### config.mk
export PLATFORM = ihp-sg13g2
export DESIGN_NAME = uart_rx_ctrl
export DESIGN_NICKNAME = d
export VERILOG_FILES = /design/src/rtl/uart_rx_ctrl.sv
export SDC_FILE = /design/constraint.sdc
export NUM_CORES = 1
export LEC_CHECK = 0
export BUFFER_PORTS_ARGS = -buffer_cell sg13g2_buf_4
export CORE_ASPECT_RATIO = 0.8
export CORE_UTILIZATION = 53
export DETAILED_ROUTE_END_ITERATION = 10
export PLACE_DENSITY = 0.82
export SLEW_MARGIN = 20
export SYNTH_ARGS = -nofsm -noshare
export SYNTH_HDL_FRONTEND = slang
export SYNTH_SLANG_ARGS = --single-unit
### constraint.sdc
create_clock -name clk -period 5.3 [get_ports clk]
set_input_delay 0.795 -clock clk [delete_from_list [all_inputs] [get_ports clk]]
set_output_delay 0.795 -clock clk [all_outputs]
set_load 0.005 [all_outputs]
### src/rtl/uart_rx_ctrl.sv
// uart_rx_ctrl: sequencing controller for a UART receiver.
// Drives the receiver enable, pulls the receiver out of its error state with a
// fixed low window on rx_en, and captures completed bytes into a
// first-word-fall-through FIFO for the host.
//
// Optional feature macro: UART_RX_CTRL_STATS_EN
//   defined   -> saturating err_cnt / ovf_cnt with clr_stats
//   undefined -> err_cnt / ovf_cnt tied to 0, clr_stats ignored
//
// FSM states:
//   state       | meaning
//   ST_OFF      | receiver disabled, waiting for ctrl_en
//   ST_ARMED    | receiver enabled, watching for error edges
//   ST_RECOVER  | rx_en held low for RECOVER_CYCLES to clear the receiver error
module uart_rx_ctrl #(
    parameter int DEPTH          = 16,
    parameter int RECOVER_CYCLES = 16
) (
    input  logic                     clk,
    input  logic                     rst,
    input  logic                     ctrl_en,
    input  logic                     clr_stats,
    input  logic                     rx_bussy,
    input  logic                     rx_error,
    input  logic                     rx_valid,
    input  logic [7:0]               RX_DATA,
    output logic                     rx_en,
    input  logic                     rd_en,
    output logic [7:0]               rd_data,
    output logic                     empty,
    output logic                     full,
    output logic [$clog2(DEPTH):0]   level,
    output logic [7:0]               err_cnt,
    output logic [7:0]               ovf_cnt,
    output logic [1:0]               ctrl_state
);

    localparam int AW = $clog2(DEPTH);
    localparam int TW = (RECOVER_CYCLES > 1) ? $clog2(RECOVER_CYCLES) : 1;

    localparam logic [TW-1:0] TIMER_LOAD = TW'(RECOVER_CYCLES - 1);
    localparam logic [TW-1:0] TIMER_ONE  = TW'(1);
    localparam logic [AW-1:0] PTR_ONE    = AW'(1);
    localparam logic [AW:0]   LEVEL_ONE  = (AW+1)'(1);
    localparam logic [AW:0]   LEVEL_FULL = (AW+1)'(DEPTH);

    typedef enum logic [1:0] {
        ST_OFF     = 2'd0,
        ST_ARMED   = 2'd1,
        ST_RECOVER = 2'd2
    } state_t;

    state_t          r_state;
    logic            r_rx_en;
    logic [TW-1:0]   r_timer;

    logic            r_rx_error_d;
    logic            r_err_rise;
    logic            r_rx_valid_d;

    logic [7:0]      r_mem [DEPTH];
    logic [AW-1:0]   r_wr_ptr;
    logic [AW-1:0]   r_rd_ptr;
    logic [AW:0]     r_level;
    logic [7:0]      r_rd_data;

    logic            w_empty;
    logic            w_full;
    logic            w_push_req;
    logic            w_do_pop;
    logic            w_do_push;
    logic            w_drop;
    logic [AW-1:0]   w_rd_ptr_nxt;
    logic            w_head_is_new;

    // Receiver flags are registered once: the error edge is taken against the
    // registered copy and itself registered, so the FSM reacts one edge after
    // the rising level is first sampled.
    always_ff @(posedge clk) begin
        if (rst) begin
            r_rx_error_d <= 1'b0;
            r_err_rise   <= 1'b0;
            r_rx_valid_d <= 1'b0;
        end else begin
            r_rx_error_d <= rx_error;
            r_err_rise   <= rx_error & ~r_rx_error_d;
            r_rx_valid_d <= rx_valid;
        end
    end

    // Control FSM with registered rx_en and recovery down-counter.
    always_ff @(posedge clk) begin
        if (rst) begin
            r_state <= ST_OFF;
            r_rx_en <= 1'b0;
            r_timer <= '0;
        end else begin
            case (r_state)
                ST_OFF: begin
                    if (ctrl_en) begin
                        r_state <= ST_ARMED;
                        r_rx_en <= 1'b1;
                    end
                end
                ST_ARMED: begin
                    // Host disable takes priority over a coincident error edge.
                    if (!ctrl_en) begin
                        r_state <= ST_OFF;
                        r_rx_en <= 1'b0;
                    end else if (r_err_rise) begin
                        r_state <= ST_RECOVER;
                        r_rx_en <= 1'b0;
                        r_timer <= TIMER_LOAD;
                    end
                end
                ST_RECOVER: begin
                    // Terminal count reached after RECOVER_CYCLES low cycles.
                    if (r_timer == '0) begin
                        if (ctrl_en) begin
                            r_state <= ST_ARMED;
                            r_rx_en <= 1'b1;
                        end else begin
                            r_state <= ST_OFF;
                            r_rx_en <= 1'b0;
                        end
                    end else begin
                        r_timer <= r_timer - TIMER_ONE;
                    end
                end
                default: begin
                    r_state <= ST_OFF;
                    r_rx_en <= 1'b0;
                end
            endcase
        end
    end

    assign w_empty    = (r_level == '0);
    assign w_full     = (r_level == LEVEL_FULL);

    // A byte is taken whenever the stop-bit flag was seen and the receiver does
    // not report a bad stop bit, independent of the control state, so a frame
    // in flight when the host disables reception still lands in the FIFO.
    assign w_push_req = r_rx_valid_d & ~rx_error;
    assign w_do_pop   = rd_en & ~w_empty;
    assign w_do_push  = w_push_req & (~w_full | w_do_pop);
    assign w_drop     = w_push_req & w_full & ~w_do_pop;

    assign w_rd_ptr_nxt  = w_do_pop ? (r_rd_ptr + PTR_ONE) : r_rd_ptr;
    // The byte being written becomes the head when the FIFO is (or becomes) empty.
    assign w_head_is_new = w_do_push & (w_rd_ptr_nxt == r_wr_ptr);

    // FIFO storage; contents are not reset.
    always_ff @(posedge clk) begin
        if (w_do_push) begin
            r_mem[r_wr_ptr] <= RX_DATA;
        end
    end

    // FIFO pointers, occupancy counter and registered head.
    always_ff @(posedge clk) begin
        if (rst) begin
            r_wr_ptr  <= '0;
            r_rd_ptr  <= '0;
            r_level   <= '0;
            r_rd_data <= 8'h00;
        end else begin
            if (w_do_push) begin
                r_wr_ptr <= r_wr_ptr + PTR_ONE;
            end
            r_rd_ptr <= w_rd_ptr_nxt;

            case ({w_do_push, w_do_pop})
                2'b10:   r_level <= r_level + LEVEL_ONE;
                2'b01:   r_level <= r_level - LEVEL_ONE;
                default: r_level <= r_level;
            endcase

            if (w_head_is_new) begin
                r_rd_data <= RX_DATA;
            end else if (w_do_pop) begin
                r_rd_data <= r_mem[w_rd_ptr_nxt];
            end
        end
    end

`ifdef UART_RX_CTRL_STATS_EN
    logic [7:0] r_err_cnt;
    logic [7:0] r_ovf_cnt;
    logic       w_err_inc;

    // Errors only count while armed; edges during OFF or RECOVER are ignored.
    assign w_err_inc = (r_state == ST_ARMED) & r_err_rise;

    // Saturating statistics; a clear overrides any same-cycle increment.
    always_ff @(posedge clk) begin
        if (rst) begin
            r_err_cnt <= 8'h00;
            r_ovf_cnt <= 8'h00;
        end else if (clr_stats) begin
            r_err_cnt <= 8'h00;
            r_ovf_cnt <= 8'h00;
        end else begin
            if (w_err_inc && (r_err_cnt != 8'hFF)) begin
                r_err_cnt <= r_err_cnt + 8'd1;
            end
            if (w_drop && (r_ovf_cnt != 8'hFF)) begin
                r_ovf_cnt <= r_ovf_cnt + 8'd1;
            end
        end
    end

    assign err_cnt = r_err_cnt;
    assign ovf_cnt = r_ovf_cnt;
`else
    logic w_stats_unused;

    assign w_stats_unused = clr_stats ^ w_drop;
    assign err_cnt        = 8'h00;
    assign ovf_cnt        = 8'h00;
`endif

    // rx_bussy is informational; the controller never truncates a frame.
    logic w_unused;
    assign w_unused = rx_bussy;

    assign rx_en      = r_rx_en;
    assign ctrl_state = r_state;
    assign rd_data    = r_rd_data;
    assign empty      = w_empty;
    assign full       = w_full;
    assign level      = r_level;

endmodule

==> impl_results.md, run 1 <==
- Pin count of the biggest net entering global routing: 17
- Total GRT Usage: roughly 8.5%
- Maximum vdd drop: 4.24 mV
- Final Wtd Congestion: 0.495
- Vias in the first global route: 5349
- XOR/XNOR Fraction of Synth Area: 1.94%
- Metal4 wire len: 278 um
- Sink Count: 158
- Die Wd: about 220 um
- Violated checks: fanout limit
- Crit path cell chain: buf_4, nand2b_1, a21oi_1, and2_1, nand2_1, nor3_1, mux2_1
- Worst r2r src: level[1]
- Critical path's largest stage delay: around 0.7 ns
- Die area: 0.0395 mm^2
- Grt Metal3 use: 13.8%
- Status: finished, violations left
- Seq/Total Area, Yosys: 54.5%
- TritonCTS Buffers: 49
- Pwr dens: 205 mW/mm^2
- Max Fclk: 410 MHz
- Required @ worst endpoint: 5.55 ns
- Core area: 0.0262 mm^2
- Io pins: 50
- H-tree depth reported by CTS: 5
- Largest family of logic cells by synthesized area: multiplexers
- Delay-heaviest family, CP: simple AND/OR/NAND/NOR gates
- Synth-to-layout area growth: 20.0%
- Hold slack: 0.230 ns
- CTS Root Cell: buf_8
- Worst r2r path cells: 9
- First drt pass iteration count: 4
- DP HPWL: 17.5 mm
- Initial DRC Count: 167
- Placement Rows: 38
- Synth Area per Inst: 22.1 um^2
- Switching portion of total power: between 10% and 20%
- Skew-Pair Late Insertion Delay: approximately 0.37 ns
- RSZ-0062 raised after global routing: false
- N_taps: 0
- Clock Path Buffers: 3
- Most Crowded Layer GR: Metal2
- Cells after synthesis: 642
- Routed vias/inst: 5.78
- Crit path from: rx_error
- Routed wire length: 24.6 mm
- Crit path DAT: roughly 2.7 ns
- Hold path startpoint: r_rx_error_d
- Metal2 GRT Util: between 20% and 30%
- Metal3 WL: 11.0 mm
- Flops & latches, synth: between 150 and 200
- Setup bufs post-CTS: 0
- Setup TNS: 0 ns
- GR Metal4 Demand/Resource: 0%
- Setup violators final: 0
- Pleak: 694 nW
- Grt ovf: 0
- Buf+Inv Stages, Crit Path: 1
- P_int: 2.81 mW
- Flop pwr share: 49.9%
- NumNets Final: 872
- Post-DRT Antenna Nets: 0
- Critical path class: input port to register
- CTS tree: built
- HP Class: register to register
- Port Buffer Count: 31
- Mapped Area: 0.0142 mm^2
- Worst-margin pin slew: 0.936 ns
- Fin crit share: a little under half
- Post-cts resize count: 0
- P_sw: 0.675 mW
- Drt wl/cell: 28.8 um
- Post-CTS Hold Buffers: 0
- CP max FO: 8
- Syn. warnings: 1
- Fill cells: 1186
- Pins over their slew limit: 0
- Hold path cells: 1
- Clock-pin slew on the worst setup and hold paths: 0.03 ns
- Relative slew slack: 62.7%
- First-pass GRT wire length: 38.8 mm
- Min Tclk post-route: approximately 2.4 ns
- # DRC: 0
- Simple-gate share of the synthesized area: 9.10%
- Slowest CP cell: nor3_1
- Post-synthesis mux area share: 25.9%
- Synth cell types: 32
- Compound-gate portion of the synthesized area: 3.28%
- Startpoint class of the critical path: input port
- Logic pwr share: 13.1%
- Maxcap violations: 0
- Die height: 181 um
- Critical path endpoint category: register
- Clock power share: 37.0%
- Max-fanout violation count: 1
- Clock skew: 0.00641 ns
- Stages on the worst setup path: 7
- Layout cell share with drive strength beyond 1: 9.46%
- Initial core utilization: 54.2%
- Ant. Diodes: 0
- Initial antenna violation count: 0
- WL Metal2: 13.4 mm
- Hold Violations, Final: 0
- Vias: 4950
- Layout Utilization: ~65%
## cells by family after synthesis
kind of cell    count (synthesis)
flops                         158
other cells                     2
mux                           185
xor+xnor                       19
compound gates                 40
buf+inv                        91
simple gates                  147
## cell type report
cell class	count	area, um^2	area share (%)
Sequential cell	158	7740	45.4
Multi-Input combinational cell	391	5710	33.5
Clock buffer	49	1500	8.83
Tie cell	174	1260	7.41
Timing Repair Buffer	74	762	4.47
Inverter	8	43.5	0.256
Clock inverter	2	10.9	0.0639
## metrics by stage
| stage | instance area, um^2 | total power, mW | std cells | worst slack (ns) |
|---|---|---|---|---|
| after detailed placement | 15500 | 2.21 | 805 | 2.51 |
| final | 17000 | 3.49 | 856 | 2.86 |
| after CTS | 17000 | 3.50 | 856 | 2.87 |
| after global routing | 17000 | 3.61 | 856 | 2.68 |
| after global placement | 15500 | 2.19 | 805 | 2.49 |
| after floorplan | 15400 | 2.09 | 814 | 3.19 |
## state kept, by name, summed over array words and instances (netlist names), 2 cells and up
signal and cells:
r_rd_ptr 4, r_wr_ptr 4, r_mem 128, ctrl_state 2, level 5, rd_data 8, r_timer 4
## cells in the final DEF (no fill, tap or decap), types with 12 or more instances in the layout
cell | synthesis | routed
buf_1 | 68 | 43
buf_16 | 0 | 16
buf_4 | 5 | 31
buf_8 | 2 | 33
dfrbpq_1 | 158 | 158
mux2_1 | 169 | 169
mux4_1 | 16 | 16
nand2_1 | 13 | 13
nor2_1 | 52 | 52
nor2b_1 | 27 | 27
nor4_1 | 12 | 12
tiehi | 1 | 158
tielo | 1 | 16
## cells in the mapped netlist (all sizes together)
cell,instances,share of area (%)
nand4,2,0.15
and4,1,0.10
tielo,1,0.051
nor3,7,0.45
a21oi,4,0.26
or2,1,0.064
nor4,13,1.1
or4,2,0.20
inv,8,0.31
nand2,13,0.66
mux2,169,22
nor2,52,2.7
nor2b,27,1.7
xnor2,11,1.1
buf,83,4.8
nand3,10,0.64
nand2b,5,0.32
a221oi,10,1.0
tiehi,1,0.051
a21o,9,0.81
a22oi,9,0.69
or3,2,0.18
dfrbpq,158,55
and3,4,0.36
xor2,8,0.82
and2,8,0.51
mux4,16,4.3
o21ai,8,0.51
## routing by layer
layer   vias up  part of all wire [%]
Metal3       54                    45
Metal1     2636                     -
Metal4        0                   1.1
Metal5        -                     0
Metal2     2260                    54
## final timing paths
kind / endpoint / slack (ns)
max: r_mem[3][2] / 2.86
min: r_err_rise / 0.23
max reg2reg: rd_data[0] / 2.97
min reg2reg: r_err_rise / 0.23
## power groups by stage
stage / Sequential [mW] / Clock (mW) / Combinational, mW
floorplan: 1.73 / 0 / 0.356
global placement: 1.75 / 0 / 0.444
detailed placement: 1.75 / 0 / 0.453
CTS: 1.74 / 1.30 / 0.458
global route: 1.74 / 1.36 / 0.506
finish: 1.74 / 1.29 / 0.458
(Power assumes the default switching activity.)
==> inputs of run 2 (changes only) <==
--- a/config.mk
+++ b/config.mk
@@ -5,11 +5,12 @@
 export SDC_FILE = /design/constraint.sdc
 export NUM_CORES = 1
 export LEC_CHECK = 0
+export ABC_AREA = 1
 export BUFFER_PORTS_ARGS = -buffer_cell sg13g2_buf_4
 export CORE_ASPECT_RATIO = 0.8
 export CORE_UTILIZATION = 53
 export DETAILED_ROUTE_END_ITERATION = 10
-export PLACE_DENSITY = 0.82
+export PLACE_DENSITY = 0.81
 export SLEW_MARGIN = 20
 export SYNTH_ARGS = -nofsm -noshare
 export SYNTH_HDL_FRONTEND = slang
==> constraint.sdc (replaced) <==
create_clock -name clk -period 2.51 [get_ports clk]
set_input_delay 0.3765 -clock clk [delete_from_list [all_inputs] [get_ports clk]]
set_output_delay 0.3765 -clock clk [all_outputs]
set_load 0.005 [all_outputs]
==> run 2 against run 1 <==
  * Critical path depth increased by 8
  * The flow still finishes with violations (fanout limit)
  * Clock skew is 0.0049 ns higher
  * Core utilization up 2.3 points
  * Sequential share of layout area fell by 2.2 points
  * Highest routed layer is now Metal5
  * Non-clock buffer count rose by 58
  * Via count up 40%
  * Area after synthesis is 2.4% higher
  * Worst setup slack worse by 2.5 ns
  * Final area increased by 5.0%
  * Clock power increased by 110%
  * Die area increased by 2.0%
  * Global-route usage increased by 1.3 points
==> impl_results.md, run 2 <==
- Status: finished, violations left (unchanged)
- Violated checks: fanout limit (unchanged)
- Initial DRC Count: 452 (was 167)
- Setup violators final: 0 (unchanged)
- Post-cts resize count: 0 (unchanged)
- Post-synthesis mux area share: 0% (was 25.9%)
- First-pass GRT wire length: 46.0 mm (was 38.8 mm)
- Compound-gate portion of the synthesized area: 10.4% (was 3.28%)
- Grt ovf: 0 (unchanged)
- Worst r2r path cells: 15 (was 9)
- Synth area leader: dfrbpq_1 (unchanged)
- Syn. warnings: 1 (unchanged)
- Worst-margin pin slew: 0.403 ns (was 0.936 ns)
- Cells after synthesis: 953 (was 642)
- Pleak: 645 nW (was 694 nW)
- Synth-to-layout area growth: 23.0% (was 20.0%)
- Relative slew slack: 83.9% (was 62.7%)
- Clock skew: 0.0113 ns (was 0.00641 ns)
- Routed vias/inst: 5.66 (was 5.78)
- Die height: 183 um (was 181 um)
- Critical path endpoint category: register (unchanged)
- Maximum vdd drop: 7.13 mV (was 4.24 mV)
- Ys flop type: dfrbpq_1 (unchanged)
- Stages on the worst setup path: 15 (was 7)
- Cells taking the most area after synthesis: dfrbpq_1, nand2_1, o21ai_1 (was dfrbpq_1, mux2_1, mux4_1)
- Skew-Pair Late Insertion Delay: 0.38 ns (was 0.37 ns)
- Critical path class: register to register (was input port to register)
- Pin count of the biggest net entering global routing: 17 (unchanged)
- Initial antenna violation count: 0 (unchanged)
- H-tree depth reported by CTS: 5 (unchanged)
- Seq/Total Area, Yosys: 53.2% (was 54.5%)
- Maxcap violations: 0 (unchanged)
- Placement Rows: 38 (unchanged)
- Pins over their slew limit: 0 (unchanged)
- Routed wire length: 28.9 mm (was 24.6 mm)
- Crit path DAT: 2.39 ns (was 2.68 ns)
- Port Buffer Count: 31 (unchanged)
- Inst Count DP: 1177 (was 805)
- NumNets Final: 1244 (was 872)
- Top-count cell post-synth: nand2_1 (was mux2_1)
- Post-DRT Antenna Nets: 0 (unchanged)
- Share of the synthesized area in the top cell type: 53.2% (was 54.5%)
- TritonCTS Buffers: 49 (unchanged)
- HP Class: input port to register (was register to register)
- Setup TNS: 0 ns (unchanged)
- RSZ-0062 raised after global routing: false (unchanged)
- Clock-pin slew on the worst setup and hold paths: 0.03 ns (about the same)
- Die area: 0.0403 mm^2 (was 0.0395 mm^2)
- Max Fclk: 467 MHz
- Vias in the first global route: 7025 (was 5349)
- Max-fanout violation count: 1 (unchanged)
- Min Tclk post-route: roughly 2.1 ns
- Setup bufs post-CTS: 0 (unchanged)
- Die Wd: 220 um (was 218 um)
- Commonest non-fill, non-tap cell in the layout: nand2_1 (was mux2_1)
- Pwr dens: 439 mW/mm^2 (was 205 mW/mm^2)
- CTS tree: built (unchanged)
- Grt Metal3 use: 16.1% (was 13.8%)
- Hold Violations, Final: 0 (unchanged)
- Most frequent cells in the layout: nand2_1, dfrbpq_1, tiehi (was mux2_1, dfrbpq_1, tiehi)
- Post-CTS Hold Buffers: 0 (unchanged)
- Flops & latches, synth: 158 (unchanged)
- Slowest CP cell: nand2_1 (was nor3_1)
- Mapped Area: 0.0145 mm^2 (was 0.0142 mm^2)
- Initial core utilization: 54.8% (was 54.2%)
- Layout cell share with drive strength beyond 1: 7.17% (was 9.46%)
- Buf+Inv Stages, Crit Path: 3 (was 1)
- CP max FO: 8 (unchanged)
- Simple-gate share of the synthesized area: 29.2% (was 9.10%)
- Hold path cells: 2 (was 1)
- GR Metal4 Demand/Resource: 0.425% (was 0%)
- Fin crit share: 85.4%
- Final instance count without filler cells: 1228 (was 856)
- XOR/XNOR Fraction of Synth Area: 0.899% (was 1.94%)
- Io pins: 50 (unchanged)
- Critical path's largest stage delay: 0.28 ns (was 0.72 ns)
- Power Total: 7.84 mW (was 3.49 mW)
- Largest Register: r_mem (unchanged)
- Synth cell types: 24 (was 32)
- Final Wtd Congestion: 0.472 (was 0.495)
- Required @ worst endpoint: 2.75 ns (was 5.55 ns)
- Synth Area per Inst: 15.3 um^2 (was 22.1 um^2)
- Startpoint class of the critical path: register (was input port)
- Delay-heaviest family, CP: simple AND/OR/NAND/NOR gates (unchanged)
- Total GRT Usage: 9.79% (was 8.52%)
- Layout Utilization: 67.4% (was 65.0%)
- Post-synth top cells: nand2_1, dfrbpq_1, o21ai_1, nand3_1, nand2b_1 (was mux2_1, dfrbpq_1, buf_1, nor2_1, nor2b_1)
- Most frequent CP cell: nand3_1
- Core area: 0.0265 mm^2 (was 0.0262 mm^2)
- Post-route cell area: 0.0179 mm^2 (was 0.0170 mm^2)
- # DRC: 0 (unchanged)
- First drt pass iteration count: 4 (unchanged)
- Max FFs per register: 128 (unchanged)
- CTS Root Cell: buf_8 (unchanged)
- DP HPWL: 21.8 mm (was 17.5 mm)
- Ant. Diodes: 0 (unchanged)
- Largest family of logic cells by synthesized area: simple AND/OR/NAND/NOR gates (was multiplexers)
- Metal2 GRT Util: 23.4% (was 21.1%)
- Drt wl/cell: 23.5 um (was 28.8 um)
- Clock Path Buffers: 3 (unchanged)
- Crit path cell chain: nor2_1, nand3_1, nand4_1, nand2_1, nand2_2, buf_8, buf_1, buf_1, nand2b_1, nand3_1, nand3_1, nand3_1, nand2_1, nand2_1, a21oi_1 (was buf_4, nand2b_1, a21oi_1, and2_1, nand2_1, nor3_1, mux2_1)
- Vias: 6948 (was 4950)
- Dpl cell area: 0.0164 mm^2 (was 0.0155 mm^2)
- N_taps: 0 (unchanged)
- Sink Count: 158 (unchanged)
- Most Crowded Layer GR: Metal2 (unchanged)
-- run 2: cell types whose count changed in the layout (fill, tap and decap cells not counted), moves of 15 or more --
cell	previous run	this run
a21oi_1	4	24
o21ai_1	8	135
mux4_1	16	0
nand3_1	10	134
nand2b_1	5	68
inv_1	10	54
nor2b_1	27	10
nor2_1	52	37
buf_1	43	99
mux2_1	169	0
nand3b_1	0	48
nand2_1	13	174
-- run 2: final timing paths --
check	startpoint	endpoint	slack (ns)
hold / removal	rst	r_rx_valid_d	0.14
setup / recovery	level[0]	rd_data[5]	0.37
setup reg to reg	level[0]	rd_data[5]	0.37
hold reg to reg	r_rx_error_d	r_err_rise	0.23
-- run 2: cells by family (layout without fill, tap and decap cells) --
kind of cell | after synthesis | count (layout)
flip-flops | 158 | 158
AND/OR/NAND/NOR | 488 | 488
buffers and inverters | 132 | 235
AO/OA/AOI/OAI | 164 | 164
other | 2 | 174
XOR/XNOR | 9 | 9
-- run 2: through the flow --
step / hold slack (ns) / setup slack (ns)
floorplan: 0.223 / 1.04
global placement: 0.226 / 0.446
detailed placement: 0.229 / 0.435
CTS: 0.130 / 0.396
global route: 0.128 / 0.174
finish: 0.144 / 0.367
-- run 2: routing by layer --
| layer | vias up | wire length [um] | part of all wire (%) |
|---|---|---|---|
| Metal5 | - | 39 | 0.14 |
| Metal4 | 3 | 1140 | 3.9 |
| Metal3 | 175 | 12900 | 45 |
| Metal2 | 3110 | 14800 | 51 |
| Metal1 | 3660 | - | - |
-- run 2: layout make-up --
cell class | count | area (um^2)
flip-flops and latches | 158 | 7740
inverters | 52 | 283
tie cells | 174 | 1260
fillers | 1297 | 8660
repair buffers | 132 | 1200
clock buffers | 49 | 1500
clock inverters | 2 | 10.9
multi-input cells | 661 | 5880
-- run 2: where the power goes --
group	internal, mW	switching (mW)
registers	3.66	0.0795
clock network	1.89	0.829
logic	0.498	0.885
total	6.05	1.79
-- run 2: worst register-to-register path: cells and delay by family, from the launching register on --
family	cells	stage delay, ns
AO/OA/AOI/OAI	1	0.08
AND/OR/NAND/NOR	11	1.31
buffers and inverters	3	0.41
flip-flops	1	0.21
